==> config.mk <==
export PLATFORM = ihp-sg13g2
export DESIGN_NAME = dcache_dataram_ctrl
export DESIGN_NICKNAME = d
export VERILOG_FILES = /design/src/rtl/dcache_dataram_ctrl_pkg.sv /design/src/rtl/dcache_line_merge.sv /design/src/rtl/dcache_dataram_ctrl.sv
export SDC_FILE = /design/constraint.sdc
export NUM_CORES = 1
export LEC_CHECK = 0
export ABC_CLOCK_PERIOD_IN_PS = 2050
export BUFFER_PORTS_ARGS = -buffer_cell sg13g2_buf_2
export CAP_MARGIN = 20
export CORE_AREA = 17 17 457 460
export DETAILED_ROUTE_END_ITERATION = 8
export DIE_AREA = 0 0 474 477
export HOLD_SLACK_MARGIN = 0.03
export PLACE_DENSITY = 0.58
export RECOVER_POWER = 100
export SYNTH_ARGS = -nofsm -noshare
export SYNTH_HDL_FRONTEND = slang
export SYNTH_HIERARCHICAL = 1
export SYNTH_SLANG_ARGS = --single-unit
==> constraint.sdc <==
create_clock -name clk -period 2.05 [get_ports clk]
set_input_delay 0.41 -clock clk [delete_from_list [all_inputs] [get_ports clk]]
set_output_delay 0.41 -clock clk [all_outputs]
set_load 0.1 [all_outputs]
==> src/rtl/dcache_dataram_ctrl_pkg.sv <==
// Shared D-cache line types and constants for the data-array controller.
package dcache_dataram_ctrl_pkg;

  localparam int DCACHE_LINE_BYTES = 32;
  localparam int DCACHE_DATA_W     = DCACHE_LINE_BYTES * 8;
  localparam int DCACHE_DIRTY_BIT  = 256;
  localparam int DCACHE_LINE_W     = DCACHE_DATA_W + 1;

  typedef logic [DCACHE_LINE_W-1:0] DCacheLine;

endpackage

==> src/rtl/dcache_line_merge.sv <==
// Byte-masked merge of store data into an existing line; the result is always marked dirty.
module dcache_line_merge
  import dcache_dataram_ctrl_pkg::*;
(
  input  DCacheLine                    old_line_i,
  input  logic [DCACHE_DATA_W-1:0]     st_dat_i,
  input  logic [DCACHE_LINE_BYTES-1:0] st_sel_i,
  output DCacheLine                    merged_o
);

  // Per-byte select between store data and the line read from the array
  always_comb begin
    merged_o = old_line_i;
    for (int b = 0; b < DCACHE_LINE_BYTES; b++) begin
      merged_o[b*8 +: 8] = st_sel_i[b] ? st_dat_i[b*8 +: 8] : old_line_i[b*8 +: 8];
    end
    merged_o[DCACHE_DIRTY_BIT] = 1'b1;
  end

endmodule

==> src/rtl/dcache_dataram_ctrl.sv <==
// D-cache data-array sequencer: fill/store-RMW/load arbitration with write-to-read forwarding.
// Optional performance counters are enabled by defining DCACHE_CTRL_PERF_EN.
module dcache_dataram_ctrl
  import dcache_dataram_ctrl_pkg::*;
#(
  parameter int AWID          = 10,
  parameter int STORE_AGE_MAX = 4
) (
  input  logic                         clk,
  input  logic                         rst,
  input  logic                         fill_req,
  input  logic [AWID-1:0]              fill_adr,
  input  DCacheLine                    fill_dat,
  output logic                         fill_ack,
  input  logic                         st_req,
  input  logic [AWID-1:0]              st_adr,
  input  logic [DCACHE_LINE_BYTES-1:0] st_sel,
  input  logic [DCACHE_DATA_W-1:0]     st_dat,
  output logic                         st_ack,
  input  logic                         ld_req,
  input  logic [AWID-1:0]              ld_adr,
  output logic                         ld_ack,
  output logic                         ld_valid,
  output DCacheLine                    ld_dat,
  output logic                         ram_wr,
  output logic [AWID-1:0]              ram_wadr,
  output logic [AWID-1:0]              ram_radr,
  output DCacheLine                    ram_i,
  input  DCacheLine                    ram_o
`ifdef DCACHE_CTRL_PERF_EN
  ,
  output logic [31:0]                  perf_st_stall,
  output logic [31:0]                  perf_fwd,
  output logic [31:0]                  perf_fill
`endif
);

  typedef enum logic [1:0] {
    IDLE  = 2'd0,
    ST_RD = 2'd1,
    ST_WR = 2'd2
  } state_e;

  localparam int AGE_W = (STORE_AGE_MAX < 1) ? 1 : $clog2(STORE_AGE_MAX + 1);
  localparam logic [AGE_W-1:0] AGE_MAX = AGE_W'(STORE_AGE_MAX);

  state_e           state_q, state_d;
  logic [AGE_W-1:0] age_q, age_d;
  logic             ld_valid_q, fwd_q;
  DCacheLine        fwd_dat_q, ld_hold_q;
  DCacheLine        merged_s;
  logic             st_start_s, ld_lost_s, fwd_hit_s;

  dcache_line_merge u_merge (
    .old_line_i (ram_o),
    .st_dat_i   (st_dat),
    .st_sel_i   (st_sel),
    .merged_o   (merged_s)
  );

  // A starving store takes the read port once it has lost it STORE_AGE_MAX times
  assign st_start_s = rst && (state_q == IDLE) && !fill_req && st_req
                      && (!ld_req || (age_q == AGE_MAX));
  assign ld_lost_s  = (state_q == IDLE) && !fill_req && st_req && ld_req
                      && (age_q != AGE_MAX);

  // State and age registers
  always_ff @(posedge clk or negedge rst) begin
    if (!rst) begin
      state_q <= IDLE;
      age_q   <= '0;
    end else begin
      state_q <= state_d;
      age_q   <= age_d;
    end
  end

  // Next-state and age update
  always_comb begin
    state_d = state_q;
    case (state_q)
      IDLE:    state_d = st_start_s ? ST_RD : IDLE;
      ST_RD:   state_d = ST_WR;
      ST_WR:   state_d = IDLE;
      default: state_d = IDLE;
    endcase
    if (st_ack) begin
      age_d = '0;
    end else if (ld_lost_s) begin
      age_d = age_q + AGE_W'(1);
    end else begin
      age_d = age_q;
    end
  end

  // Array port and handshake outputs; everything is held quiet while reset is asserted
  always_comb begin
    fill_ack = 1'b0;
    st_ack   = 1'b0;
    ld_ack   = 1'b0;
    ram_wr   = 1'b0;
    ram_wadr = '0;
    ram_radr = '0;
    ram_i    = '0;
    if (rst) begin
      case (state_q)
        IDLE: begin
          if (fill_req) begin
            ram_wr   = 1'b1;
            ram_wadr = fill_adr;
            ram_i    = fill_dat;
            fill_ack = 1'b1;
          end else begin
            ram_wr   = 1'b0;
          end
          ld_ack   = ld_req && !st_start_s;
          ram_radr = ld_ack ? ld_adr : '0;
        end
        ST_RD: begin
          ram_radr = st_adr;
        end
        ST_WR: begin
          ram_wr   = 1'b1;
          ram_wadr = st_adr;
          ram_i    = merged_s;
          st_ack   = 1'b1;
          ld_ack   = ld_req;
          ram_radr = ld_req ? ld_adr : '0;
        end
        default: begin
          ram_wr = 1'b0;
        end
      endcase
    end else begin
      ram_wr = 1'b0;
    end
  end

  assign fwd_hit_s = ld_ack && ram_wr && (ram_wadr == ld_adr);

  // Load return pipeline: forwarded write data and last-value hold
  always_ff @(posedge clk or negedge rst) begin
    if (!rst) begin
      ld_valid_q <= 1'b0;
      fwd_q      <= 1'b0;
      fwd_dat_q  <= '0;
      ld_hold_q  <= '0;
    end else begin
      ld_valid_q <= ld_ack;
      fwd_q      <= fwd_hit_s;
      if (fwd_hit_s) begin
        fwd_dat_q <= ram_i;
      end
      if (ld_valid_q) begin
        ld_hold_q <= ld_dat;
      end
    end
  end

  assign ld_valid = ld_valid_q;
  assign ld_dat   = !ld_valid_q ? ld_hold_q : (fwd_q ? fwd_dat_q : ram_o);

`ifdef DCACHE_CTRL_PERF_EN
  logic [31:0] perf_st_stall_q, perf_fwd_q, perf_fill_q;

  // Free-running event counters, wrapping modulo 2^32
  always_ff @(posedge clk or negedge rst) begin
    if (!rst) begin
      perf_st_stall_q <= 32'd0;
      perf_fwd_q      <= 32'd0;
      perf_fill_q     <= 32'd0;
    end else begin
      if ((state_q == IDLE) && st_req && !st_start_s) begin
        perf_st_stall_q <= perf_st_stall_q + 32'd1;
      end
      if (ld_valid_q && fwd_q) begin
        perf_fwd_q <= perf_fwd_q + 32'd1;
      end
      if (fill_ack) begin
        perf_fill_q <= perf_fill_q + 32'd1;
      end
    end
  end

  assign perf_st_stall = perf_st_stall_q;
  assign perf_fwd      = perf_fwd_q;
  assign perf_fill     = perf_fill_q;
`endif

endmodule
* Word level (Yosys, flattened, before mapping)
Index checks and enable logic that the tools add are counted.
** Storage, ports and cells
- Bits in writable memories :: 0
- Latch bits :: 0
- Logic and storage cells :: 86
- Bits in read-only memories :: 0
- Input port bits :: 837
- Output and inout port bits :: 539
- Memories kept :: 0
- Register bits :: 521
** Cells by class
- Shifts and indexed selects :: 0
- Multiply operators :: 0
- Order comparisons :: 0
- Div/mod/pow operators :: 0
- Reductions and logical operators :: 17
- Bitwise logic cells :: 0
- Muxes and demuxes :: 57
- Add/subtract/negate cells :: 1
- Equal/unequal tests :: 5
** Operators by type and width (count)
- 257-bit 2-to-1 mux :: 4
- 257-bit case mux with 2 select lines :: 1
- 8-bit 2-to-1 mux :: 32
- 10-bit 2-to-1 mux :: 5
- 10-bit case mux with 3 select lines :: 1
- 10-bit case mux with 2 select lines :: 1
- 1-bit logical AND :: 11
- 10-bit equality test :: 1
- 1-bit 2-to-1 mux :: 8
- 3-bit 2-to-1 mux :: 2
- 1-bit case mux with 2 select lines :: 2
- 2-bit case mux with 2 select lines :: 1
- 3-bit by 1-bit adder with 3-bit output (second input constant) :: 1
- 3-bit equality test (second input constant) :: 1
- 1-bit zero test :: 3
- 3-bit != test (second input constant) :: 1
- 2-bit by 1-bit equality test with 1-bit output (second input constant) :: 1
- 2-bit equality test (second input constant) :: 1
- 2-bit zero test :: 1
- 2-bit nonzero test :: 1
- 1-bit logical OR :: 1

* Longest topological paths before layout
Gate-level depths: netlist (run 1).
- Depth in word-level cells :: 11
- Mapped depth :: 12
- Depth with buffers taken out :: 6

* Cells and area by module
The synthesis (run 1) kept the hierarchy.
** Modules (own cells, without submodules)
- dcache_dataram_ctrl :: cells an instance 3215, seq. area each 25523.2 µm², instances 1, area an instance 50437.7 µm²
- dcache_line_merge :: cells an instance 290, seq. area each 0.0 µm², instances 1, area an instance 6110.9 µm²

* Least setup slack after synthesis (run 1)
Ideal clock, no wire load.
- Kind :: input to output
- From :: input fill_req
- To :: output ram_i[234]
- Buffers on the path :: 5
- Required time :: 1.640 ns
- Cell stages on the path :: 9
- Slack :: -0.257 ns
- Data arrival time :: 1.897 ns
- Cells stage by stage :: buf_8 -> nor2b_1 -> buf_2 -> and2_1 -> buf_2 -> buf_2 -> buf_1 -> nand2_1 -> o21ai_1
** Between the ends
- Longest elaborated chain between the ends :: 3
** Ends and longest elaborated chain
- from (decl) :: line dcache_dataram_ctrl.sv:11 : input logic fill_req,
- 257-bit 2-to-1 mux :: line dcache_dataram_ctrl.sv:108 : if (fill_req) begin
- 257-bit case mux with 2 select lines :: line dcache_dataram_ctrl.sv:106 : case (state_q)
- 257-bit 2-to-1 mux :: line dcache_dataram_ctrl.sv:105 : if (rst) begin
- to (decl) :: line dcache_dataram_ctrl.sv:28 : output DCacheLine ram_i,
No other way between the ends.

* Worst setup path in the final report (run 1)
- From :: input rst
- To :: register fwd_dat_q[200]
** Between the ends
- Longest elaborated chain between the ends :: 10
- Elaborated cells on any way between the ends :: 14
- Those cells by class :: eq/ne (1); mux (5); reduce/logical (8)
** Ends and longest elaborated chain
- from (decl) :: line dcache_dataram_ctrl.sv:10 : input logic rst,
- 1-bit logical AND (3 in a row) :: line dcache_dataram_ctrl.sv:62 : assign st_start_s = rst && (state_q == IDLE) && !fill_req && st_req
- 1-bit logical AND :: line dcache_dataram_ctrl.sv:63 : && (!ld_req || (age_q == AGE_MAX));
- 1-bit zero test :: line dcache_dataram_ctrl.sv:116 : ld_ack = ld_req && !st_start_s;
- 1-bit logical AND :: line dcache_dataram_ctrl.sv:116
- 1-bit case mux with 2 select lines :: line dcache_dataram_ctrl.sv:106
- 1-bit 2-to-1 mux :: line dcache_dataram_ctrl.sv:105
- 1-bit logical AND (2 in a row) :: line dcache_dataram_ctrl.sv:139 : assign fwd_hit_s = ld_ack && ram_wr && (ram_wadr == ld_adr);
- to (signal assigned) :: line dcache_dataram_ctrl.sv:152 : fwd_dat_q <= ram_i;
- to (decl) :: line dcache_dataram_ctrl.sv:50 : DCacheLine fwd_dat_q, ld_hold_q;
Several ways; a longest one is shown, not always the timed one.
A chain may end at the register's enable or synchronous reset.

==> PnR_summary.wiki, run 1 <==
{| class="wikitable"
! Metric !! Value
|-
| Yosys cell types || 29
|-
| Total of fill cells in the finished design || 9611
|-
| Vias after detailed routing || 36800
|-
| WL per Instance || 40.6 um
|-
| Vert. Die Dim || 477 um
|-
| Required time of the critical path || 2280 ps
|-
| Router iterations before antenna repair || 5
|-
| RSZ-0062 raised after global routing || yes
|-
| Logic depth of the worst register-to-register path || 21
|-
| Number of hold violations in the final report || 0
|-
| Net count of the mapped netlist || 4342
|-
| Worst min-delay path category || primary input to flip-flop
|-
| Top library cells by usage in the layout, fill and taps aside || buf_2, buf_1, buf_16
|-
| RD Place Congestion || 0.703
|-
| Vias in the first global route || 36500
|-
| DRC violation count after routing || 0
|-
| Netlist area before placement || 56500 um^2
|-
| Final count of pins violating max slew || 0
|-
| Slowest cell on crit path || nor2b_2
|-
| Critical Path End Type || flip-flop
|-
| Wire length on Metal3 || 113000 um
|-
| Share of the clock period used by the worst path after layout || 100%
|-
| Minimum setup slack in the final design || -9.27 ps
|-
| First-pass GRT wire length || 330000 um
|-
| Initial cell density of the core || 29.3%
|-
| Number of CTS-inserted buffers || 83
|-
| Average vias per placed instance || 5.98
|-
| Seq cells post-synth || 521
|-
| Number of warning messages in the yosys log || 4
|-
| Number of violations of the max-capacitance limit || 0
|-
| Critical-path cell list || buf_2, nor2b_2, buf_2, nand2_2, buf_8, buf_16, buf_16, buf_16, buf_1, o21ai_1, buf_1, buf_1, buf_1, buf_1, buf_1, buf_1, buf_1, buf_1, buf_1, buf_1, buf_1, mux2_1
|-
| Final setup fails || 1
|-
| Detailed placement HPWL || 203000 um
|-
| Worst relative slew slack || 84.6%
|-
| Static leakage power || 6800 nW
|-
| Post-placement setup slack || -295 ps
|-
| CTS Hold Bufs || 0
|-
| DRT Metal2 WL || 119000 um
|-
| Worst IR drop on VDD || 8.75 mV
|-
| Most common cell after layout, fill and taps aside || buf_2
|-
| Hold path cells || 2
|-
| DIE AREA || 226000 um^2
|-
| Synthesized area divided by synthesized cell count || 16.1 um^2
|-
| Routed wire length || 249000 um
|-
| Peak fanout along the critical path || 8
|-
| Power per standard cell area || 359 nW/um^2
|-
| Worst-Skew Late Latency || 350 ps
|-
| Port-buffer cells || 1375
|-
| Clock transition at the register clock pins on the worst setup and hold paths after CTS || 30 ps
|-
| Antenna violations before repair || 13
|-
| Placeable core region || 193000 um^2
|-
| Critical Path AT || 2290 ps
|-
| Largest net degree at the start of global routing || 17
|-
| H-Tree Depth || 4
|-
| I/O pins || 1376
|-
| CTS sink cnt || 521
|-
| Run status || complete, but fails checks
|-
| Placed cell count || 5392
|-
| Crit-path most repeated cell || buf_1
|-
| Remaining antenna violation count || 0
|-
| Synthesized instance count || 3505
|-
| Area growth from synthesis to layout || 90.9%
|-
| Overall track demand over capacity in global routing || 13.3%
|-
| Slew of the pin with the lowest slew margin || 385 ps
|-
| Top achievable clock speed || 486 MHz
|-
| Number of core rows || 116
|-
| Maximum count of clock buffers along a single path || 3
|-
| Well Taps || 0
|-
| Number of max-fanout violations in the final report || 1
|-
| Proportion of layout cells with a drive suffix above 1 || 41.3%
|-
| Clock tree from TritonCTS || done
|-
| Failing checks || fanout limit, setup timing
|-
| Metal4 WL || 14400 um
|-
| Nets || 6970
|-
| Initial drt markers || 2648
|-
| Seq/Total Area, Yosys || 45.1%
|-
| Start-to-end type of the worst setup path || primary input to flip-flop
|-
| Post-layout minimum cycle time || 2060 ps
|-
| Horiz. Die Dim || 474 um
|-
| Startpoint class of the critical path || primary input
|-
| Final cell count without fillers || 6150
|-
| Remaining Overflow, GRT || 0
|-
| Clock root buffer || buf_16
|-
| Crit-path max cell delay || 140 ps
|-
| Skew final || 6.40 ps
|}
[per-stage QoR]
step	power (mW)	TNS (ps)	util, %	cell area, um^2	hold slack, ps
3_3_place_gp	27.4	-33270	48.0	92500	292
3_5_place_dp	27.5	-35730	48.0	92600	295
4_1_cts	38.4	-7100	53.9	104000	164
6_report	38.8	-9.27	56.0	108000	283
2_1_floorplan	20.6	-3460	-	56800	283
5_1_grt	39.7	-25760	56.0	108000	203
[registers in the layout, summed over array words and instances, names as in the netlist]
name,cells
fwd_q,1
state_q,2
ld_hold_q,257
age_q,3
ld_valid,1
fwd_dat_q,257
[power breakdown]
part           switching (mW)  total [mW]  internal (mW)
clock                    3.40        10.3           6.93
combinational            7.48        13.6           6.16
sequential              0.155        14.8           14.6
total                    11.0        38.8           27.7
[per-layer routing]
metal   global-route usage, %  vias to the layer above  part of all wire, %
Metal5                  0.652                        -                  1.1
Metal4                  0.928                       74                  5.8
Metal3                   22.1                     1525                   45
Metal2                   30.3                    17700                   48
Metal1                      -                    17500                    -
[worst paths after layout]
check,slack [ps],start,endpoint
worst max-delay path,-9,rst,fwd_dat_q[200]
worst min-delay path,280,st_req,state_q[0]
worst max register to register,0,state_q[0],fwd_dat_q[200]
worst min register to register,300,ld_hold_q[131],ld_hold_q[131]
max in group asynchronous,440,rst,fwd_dat_q[11]
min in group asynchronous,680,rst,fwd_dat_q[129]
[cells in the mapped netlist]
library cell	n	area share, %
a21o_1	1	0.022
a21oi_1	779	12
a221oi_1	5	0.13
a22oi_1	22	0.42
and2_1	6	0.096
and4_1	2	0.051
buf_1	211	2.7
buf_16	32	2.6
buf_2	5	0.080
buf_4	8	0.21
buf_8	24	1.0
dfrbpq_1	521	45
inv_1	280	2.7
mux2_1	513	16
nand2_1	262	3.4
nand2b_1	8	0.13
nand3_1	3	0.048
nand3b_1	1	0.022
nand4_1	4	0.077
nor2_1	276	3.5
nor2b_1	264	4.2
nor3_1	4	0.064
nor4_1	3	0.058
nor4_2	1	0.039
o21ai_1	264	4.2
or2_1	2	0.032
or3_1	1	0.022
tiehi	1	0.013
xnor2_1	2	0.051
[kinds of logic (layout without fill, tap and decap cells)]
logic type | count (synthesis) | after routing | synth area share [%]
xor+xnor | 2 | 2 | 0.0513
buf+inv | 560 | 3202 | 9.26
other cells | 1 | 4 | 0.0128
simple gates | 837 | 837 | 11.8
compound gates | 1071 | 1071 | 17.3
mux | 513 | 513 | 16.5
flops | 521 | 521 | 45.1
[layout make-up]
type | instances | area, um^2 | share of cell area (%)
sequential | 521 | 25500 | 23.6
inverter | 280 | 1530 | 1.42
clock inverter | 1 | 5.44 | 0.00504
multi-input combinational | 2423 | 28000 | 25.9
clock buffer | 98 | 4450 | 4.12
antenna | 3 | 16.3 | 0.0151
tie | 1 | 7.26 | 0.00672
timing repair buffer | 2823 | 48400 | 44.9
[timing repair]
item                                   CTS  global route
setup buffers                          514           223
gates resized for setup                432           468
setup endpoints to repair              461           702
endpoints found under the hold margin    0             0
pin swaps                              203           177
[worst max-delay path, delay by kind of cell]
kind,cells,cell delay [ps]
simple gates,2,210
mux,1,100
compound gates,1,140
buf+inv,18,1440
(Power assumes the default switching activity.)
==> inputs of run 2 (changes only) <==
- CORE_AREA: 17 17 457 460 -> 17 17 454 457
- DIE_AREA: 0 0 474 477 -> 0 0 471 474
==> PnR_summary.wiki, run 2 (synthesized netlist as in run 1, its figures left out) <==
{| class="wikitable"
! Metric !! Value
|-
| DRC violation count after routing || 0 (unchanged)
|-
| Worst IR drop on VDD || 8.10 mV (-7.4%)
|-
| Multi-input logic area || 28000 um^2 (+0.11%)
|-
| Critical Path AT || 2310 ps (+20 ps)
|-
| Clock root buffer || buf_16
|-
| Port-buffer cells || 1375 (unchanged)
|-
| Number of CTS-inserted buffers || 83 (unchanged)
|-
| RD Place Congestion || 0.677 (-3.7%)
|-
| Worst-Skew Late Latency || 350 ps (about the same)
|-
| Minimum setup slack in the final design || -28.8 ps (-19.5 ps)
|-
| Antenna violations before repair || 13 (unchanged)
|-
| Sequential group share of total power || 38.1% (about the same)
|-
| H-Tree Depth || 4 (unchanged)
|-
| Number of hold violations in the final report || 0 (unchanged)
|-
| Final count of pins violating max slew || 0 (unchanged)
|-
| Worst reg2reg path endpoint || fwd_dat_q[158]
|-
| Sw Share || 28.5% (about the same)
|-
| Detailed placement HPWL || 204000 um (about the same)
|-
| Initial cell density of the core || 29.8% (+0.48 points)
|-
| Static leakage power || 6540 nW (-3.8%)
|-
| I/O pins || 1376 (unchanged)
|-
| Number of violations of the max-capacitance limit || 0 (unchanged)
|-
| Startpoint class of the critical path || flip-flop
|-
| Clock tree from TritonCTS || done
|-
| Slowest cell on crit path || dfrbpq_2
|-
| Area growth from synthesis to layout || 93.7%
|-
| Crit-path most repeated cell || buf_1
|-
| Total of fill cells in the finished design || 9196 (-4.3%)
|-
| Proportion of layout cells with a drive suffix above 1 || 41.1% (-0.29 points)
|-
| Internal power || 27.7 mW (about the same)
|-
| Number of core rows || 115 (-0.86%)
|-
| Router iterations before antenna repair || 5 (unchanged)
|-
| WL per Instance || 40.8 um (+0.58%)
|-
| Logic depth of the worst register-to-register path || 22 (+4.8%)
|-
| Post-placement setup slack || -214 ps (+80.3 ps)
|-
| Clock share of power || 26.6% (about the same)
|-
| Placed cell count || 5416 (+0.45%)
|-
| Vert. Die Dim || 474 um (-0.63%)
|-
| Worst hold endpoint || ld_valid
|-
| Number of max-fanout violations in the final report || 1 (unchanged)
|-
| Hold_ws || 294 ps (+11.4 ps)
|-
| Storage cell area || 25500 um^2 (unchanged)
|-
| Peak fanout along the critical path || 7 (-1)
|-
| First-pass GRT wire length || 332000 um (+0.69%)
|-
| Overall track demand over capacity in global routing || 13.7% (+0.36 points)
|-
| Startpoint of the worst register-to-register path || state_q[1]
|-
| Crit-path max cell delay || 190 ps (+50 ps)
|-
| Power per standard cell area || 354 nW/um^2 (-1.4%)
|-
| Worst min-delay path category || primary input to flip-flop
|-
| Top achievable clock speed || 481 MHz (-0.94%)
|-
| Failing checks || fanout limit, setup timing
|-
| RSZ-0062 raised after global routing || yes
|-
| Share of the clock period used by the worst path after layout || 101% (+0.95 points)
|-
| Critical-path cell list || buf_2, nor2b_2, and2_2, buf_16, buf_16, buf_16, buf_16, nand2_2, o21ai_1, buf_2, buf_1, buf_2, buf_1, buf_1, buf_1, buf_1, buf_1, buf_2, buf_1, buf_2, buf_1, mux2_1
|-
| Registers with the most flip-flops || fwd_dat_q: 257 flops, ld_hold_q: 257 flops, age_q: 3 flops
|-
| Start-to-end type of the worst setup path || flip-flop to flip-flop
|-
| DIE AREA || 223000 um^2 (-1.3%)
|-
| Setup TNS after final layout || -38.5 ps (-29.3 ps)
|-
| Vias in the first global route || 36800 (+0.60%)
|-
| Post-layout minimum cycle time || 2080 ps (+19.5 ps)
|-
| Horiz. Die Dim || 471 um (-0.63%)
|-
| Skew final || 15.2 ps (+8.80 ps)
|-
| Worst path bufs/invs || 17 (-1)
|-
| Hold path start || ld_req
|-
| Register-to-Register Setup Slack || -30 ps (-30 ps)
|-
| Largest net degree at the start of global routing || 17 (unchanged)
|-
| Average vias per placed instance || 6.03 (+0.77%)
|-
| CTS sink cnt || 521 (unchanged)
|-
| Critical Path End Type || flip-flop
|-
| Placeable core region || 190000 um^2 (-1.6%)
|-
| Most common cell after layout, fill and taps aside || buf_2
|-
| Final setup fails || 3 (+2)
|-
| Vias after detailed routing || 37900 (+3.0%)
|-
| Nets || 7103 (+1.9%)
|-
| Worst relative slew slack || 86.7% (+2.0 points)
|-
| Top library cells by usage in the layout, fill and taps aside || buf_2, buf_1, buf_16
|-
| Required time of the critical path || 2280 ps (about the same)
|-
| Routed wire length || 256000 um (+2.8%)
|-
| Initial drt markers || 2807 (+6.0%)
|-
| Hold path cells || 3 (+1)
|-
| Total net switching power || 11.0 mW (about the same)
|-
| Relative contribution of combinational cells to total power || 35.3% (about the same)
|-
| Remaining Overflow, GRT || 0 (unchanged)
|-
| Largest delay contributor family on the critical path || buffers and inverters
|-
| Clock transition at the register clock pins on the worst setup and hold paths after CTS || 30 ps (about the same)
|-
| Slew of the pin with the lowest slew margin || 334 ps (-50.7 ps)
|-
| Remaining antenna violation count || 0 (unchanged)
|-
| Maximum count of clock buffers along a single path || 3 (unchanged)
|-
| Well Taps || 0 (unchanged)
|-
| Run status || complete, but fails checks
|-
| Final cell count without fillers || 6286 (+2.2%)
|}
-- run 2: cell types whose count changed in the layout (fill, tap and decap cells not counted), sizes merged --
cell | previous run | this run
buf | 2921 | 3054
antennanp | 3 | 6
-- run 2: repair_timing --
item | in CTS | in global routing
setup buffers | 562 | 277
hold buffers | 0 | 0
gates resized for setup | 498 | 464
setup endpoints to repair | 526 | 669
pin swaps | 221 | 226
-- run 2: worst reg2reg max path: stages, from the launching register on --
cell and delay, ps:
dfrbpq_2 190, buf_2 80, nor2b_2 60, and2_2 160, buf_16 110, buf_16 100, buf_16 90, buf_16 70
nand2_2 50, o21ai_1 50, buf_2 110, buf_1 70, buf_2 70, buf_1 80, buf_1 80, buf_1 80
buf_1 70, buf_1 70, buf_2 80, buf_1 80, buf_2 80, buf_1 60, mux2_1 90
-- run 2: worst max-delay path by stage --
stage | start | end | slack (ps) | cells past startpoint
2_1_floorplan | rst | ram_i[0] | -20 | 6
3_3_place_gp | fill_req | fwd_dat_q[239] | -160 | 11
3_5_place_dp | fill_req | ram_i[213] | -210 | 12
4_1_cts | state_q[1] | ram_i[241] | -60 | 11
5_1_grt | state_q[1] | ram_i[149] | -170 | 11
6_report | state_q[1] | fwd_dat_q[158] | -30 | 22
-- run 2: cell type report --
cell class                      instances  area share [%]
Antenna cell                            6          0.0298
Sequential cell                       521            23.3
Clock inverter                          1         0.00497
Tie cell                                1         0.00663
Timing Repair Buffer                 2956            45.6
Multi-Input combinational cell       2423            25.6
Clock buffer                           98            4.06
Inverter                              280            1.40
-- run 2: power by group through the flow --
stage                     sequential, mW  clock, mW  combinational, mW
after CTS                           14.8       10.3               13.2
final                               14.8       10.3               13.7
after global routing                14.8       10.7               14.1
after detailed placement            14.9          0               12.6
after floorplan                     14.8          0               5.74
after global placement              14.9          0               12.5
-- run 2: per-layer routing --
metal / global-route usage [%] / routed length, um
Metal2: 31.1 / 122000
Metal3: 23.3 / 117000
Metal4: 1.00 / 16100
Metal5: 0.198 / 1250
-- run 2: per-stage QoR --
stage,cell area [um^2],power [mW],utilization [%]
6_report,110000,38.8,57.7
5_1_grt,110000,39.7,57.7
4_1_cts,105000,38.3,55.1
3_5_place_dp,92400,27.4,48.7
3_3_place_gp,92400,27.4,48.7
2_1_floorplan,56800,20.6,-
==> inputs of run 3 (changes only) <==
- SKIP_LAST_GASP: default -> 1
==> PnR_summary.wiki, run 3 (synthesized netlist as in run 1, its figures left out) <==
{| class="wikitable"
! Metric !! Value
|-
| Minimum setup slack in the final design || -42.8 ps (-14.0 ps)
|-
| Failing checks || fanout limit, setup timing
|-
| Most common cell after layout, fill and taps aside || buf_2
|-
| Vert. Die Dim || 474 um (unchanged)
|-
| Core Util, Final || 57.1% (-0.69 points)
|-
| Placed cell count || 5416 (unchanged)
|-
| H-Tree Depth || 4 (unchanged)
|-
| Largest net degree at the start of global routing || 17 (unchanged)
|-
| Horiz. Die Dim || 471 um (unchanged)
|-
| Final count of pins violating max slew || 0 (unchanged)
|-
| Number of CTS-inserted buffers || 83 (unchanged)
|-
| Slew of the pin with the lowest slew margin || 368 ps (+33.6 ps)
|-
| Number of core rows || 115 (unchanged)
|-
| Worst IR drop on VDD || 7.77 mV (-4.0%)
|-
| Worst relative slew slack || 85.3% (-1.3 points)
|-
| Average vias per placed instance || 6.01 (-0.24%)
|-
| Origin of the worst setup path || state_q[1]
|-
| Start-to-end type of the worst setup path || flip-flop to flip-flop
|-
| Internal power || 27.7 mW (-0.24%)
|-
| Routed wire length || 255000 um (-0.60%)
|-
| Remaining antenna violation count || 0 (unchanged)
|-
| Router iterations before antenna repair || 7 (+2)
|-
| Slowest cell on crit path || dfrbpq_2
|-
| Area growth from synthesis to layout || 91.4%
|-
| First-pass GRT wire length || 332000 um (-0.17%)
|-
| Worst min-delay path category || primary input to flip-flop
|-
| Peak fanout along the critical path || 7 (unchanged)
|-
| Static leakage power || 6560 nW (+0.38%)
|-
| Largest delay contributor family on the critical path || buffers and inverters
|-
| Critical Path End Type || flip-flop
|-
| Clock transition at the register clock pins on the worst setup and hold paths after CTS || 30 ps (about the same)
|-
| CP Depth || 22 (unchanged)
|-
| Required time of the critical path || 2280 ps (about the same)
|-
| Post-placement setup slack || -214 ps (unchanged)
|-
| Maximum count of clock buffers along a single path || 3 (unchanged)
|-
| Metal4 WL || 15800 um (-1.8%)
|-
| Detailed placement HPWL || 204000 um (unchanged)
|-
| Hold path cells || 3 (unchanged)
|-
| I/O pins || 1376 (unchanged)
|-
| Registers with the most flip-flops || fwd_dat_q: 257 flops, ld_hold_q: 257 flops, age_q: 3 flops
|-
| Post-layout minimum cycle time || 2090 ps (+14.0 ps)
|-
| DRC violation count after routing || 0 (unchanged)
|-
| Well Taps || 0 (unchanged)
|-
| Sequential group share of total power || 38.2% (about the same)
|-
| RD Place Congestion || 0.677 (unchanged)
|-
| Vias in the first global route || 36700 (-0.10%)
|-
| Share of the clock period used by the worst path after layout || 102% (+0.68 points)
|-
| Number of violations of the max-capacitance limit || 0 (unchanged)
|-
| CTS sink cnt || 521 (unchanged)
|-
| Logic depth of the worst register-to-register path || 22 (unchanged)
|-
| Worst-Skew Late Latency || 350 ps (about the same)
|-
| Hold_ws || 300 ps (+5.45 ps)
|-
| Antenna violations before repair || 13 (unchanged)
|-
| Run status || complete, but fails checks
|-
| Overall track demand over capacity in global routing || 13.7% (-0.022 points)
|-
| Startpoint of the worst register-to-register path || state_q[1]
|-
| DIE AREA || 223000 um^2 (unchanged)
|-
| Register-to-Register Setup Slack || -40 ps (about the same)
|-
| Crit-path max cell delay || 190 ps (about the same)
|-
| Final setup fails || 4 (+1)
|-
| Nets || 7095 (-0.11%)
|-
| Sw Share || 28.4% (about the same)
|-
| Worst path bufs/invs || 17 (unchanged)
|-
| Critical Path AT || 2320 ps (about the same)
|-
| Port-buffer cells || 1375 (unchanged)
|-
| Initial cell density of the core || 29.8% (unchanged)
|-
| Skew final || 12.9 ps (-2.26 ps)
|-
| Clock tree from TritonCTS || done
|-
| Top library cells by usage in the layout, fill and taps aside || buf_2, buf_1, buf_16
|-
| Total design power || 38.7 mW (-0.25%)
|-
| Clock root buffer || buf_16
|-
| Crit-path most repeated cell || buf_1
|-
| Startpoint class of the critical path || flip-flop
|-
| Critical-path cell list || buf_2, nor2b_2, and2_2, buf_16, buf_16, buf_16, buf_16, nand2_2, o21ai_1, buf_2, buf_1, buf_1, buf_1, buf_1, buf_1, buf_1, buf_1, buf_1, buf_1, buf_1, buf_1, mux2_1
|-
| Total net switching power || 11.0 mW (-0.28%)
|-
| Wire length on Metal3 || 116000 um (-0.78%)
|-
| RSZ-0062 raised after global routing || yes
|-
| Clock share of power || 26.6% (about the same)
|-
| Vias after detailed routing || 37800 (-0.37%)
|-
| Proportion of layout cells with a drive suffix above 1 || 38.8% (-2.3 points)
|-
| DRT Metal2 WL || 121000 um (-0.72%)
|-
| Placeable core region || 190000 um^2 (unchanged)
|-
| Top achievable clock speed || 478 MHz (-0.67%)
|-
| Worst reg2reg path endpoint || fwd_dat_q[158]
|-
| Initial drt markers || 2775 (-1.1%)
|-
| Number of hold violations in the final report || 0 (unchanged)
|-
| Number of max-fanout violations in the final report || 1 (unchanged)
|-
| Power per standard cell area || 358 nW/um^2 (+0.95%)
|-
| Remaining Overflow, GRT || 0 (unchanged)
|-
| Relative contribution of combinational cells to total power || 35.2% (about the same)
|-
| WL per Instance || 40.6 um (-0.48%)
|-
| Worst setup path endpoint || fwd_dat_q[158]
|-
| Final cell count without fillers || 6278 (-0.13%)
|}
## run 3: how the worst min path moves through the flow
| stage | from | to |
|---|---|---|
| 2_1_floorplan | ld_hold_q[0] | ld_hold_q[0] |
| 3_3_place_gp | ld_hold_q[63] | ld_hold_q[63] |
| 3_5_place_dp | ld_hold_q[65] | ld_hold_q[65] |
| 4_1_cts | ld_req | ld_valid |
| 5_1_grt | ld_req | ld_valid |
| 6_report | ld_req | ld_valid |
## run 3: routing by layer
metal   GRT usage [%]  part of all wire (%)
Metal2           31.0                    47
Metal3           23.2                    46
Metal4          0.974                   6.2
Metal5          0.198                  0.70
## run 3: final cells by class
cell class / count / area [um^2]
tie cells: 1 / 7.26
multi-input cells: 2423 / 27700
clock inverters: 1 / 5.44
flip-flops and latches: 521 / 25500
fillers: 9370 / 81500
diodes: 6 / 32.7
repair buffers: 2948 / 48900
clock buffers: 98 / 4450
inverters: 280 / 1540
## run 3: metrics by stage
step / TNS [ps] / area, um^2
floorplan: -3460 / 56800
global placement: -33290 / 92400
detailed placement: -43590 / 92400
CTS: -4650 / 104000
global route: -37100 / 108000
finish: -109 / 108000
## run 3: worst min-delay path, stage by stage
cell    delay, ps
buf_2          90
inv_1          50
nor3_2         60
## run 3: power groups by stage
stage	clock [mW]	sequential (mW)	combinational [mW]
2_1_floorplan	0	14.8	5.74
3_3_place_gp	0	14.9	12.5
3_5_place_dp	0	14.9	12.6
4_1_cts	10.3	14.8	13.2
5_1_grt	10.7	14.8	14.1
6_report	10.3	14.8	13.6
## run 3: what timing repair did
item / 4_1_cts / 5_1_grt
hold buffers: 0 / 0
pin swaps: 218 / 202
cloned: 0 / 0
setup buffers: 562 / 259
endpoints found under the setup margin: 526 / 717
gates resized for setup: 474 / 435
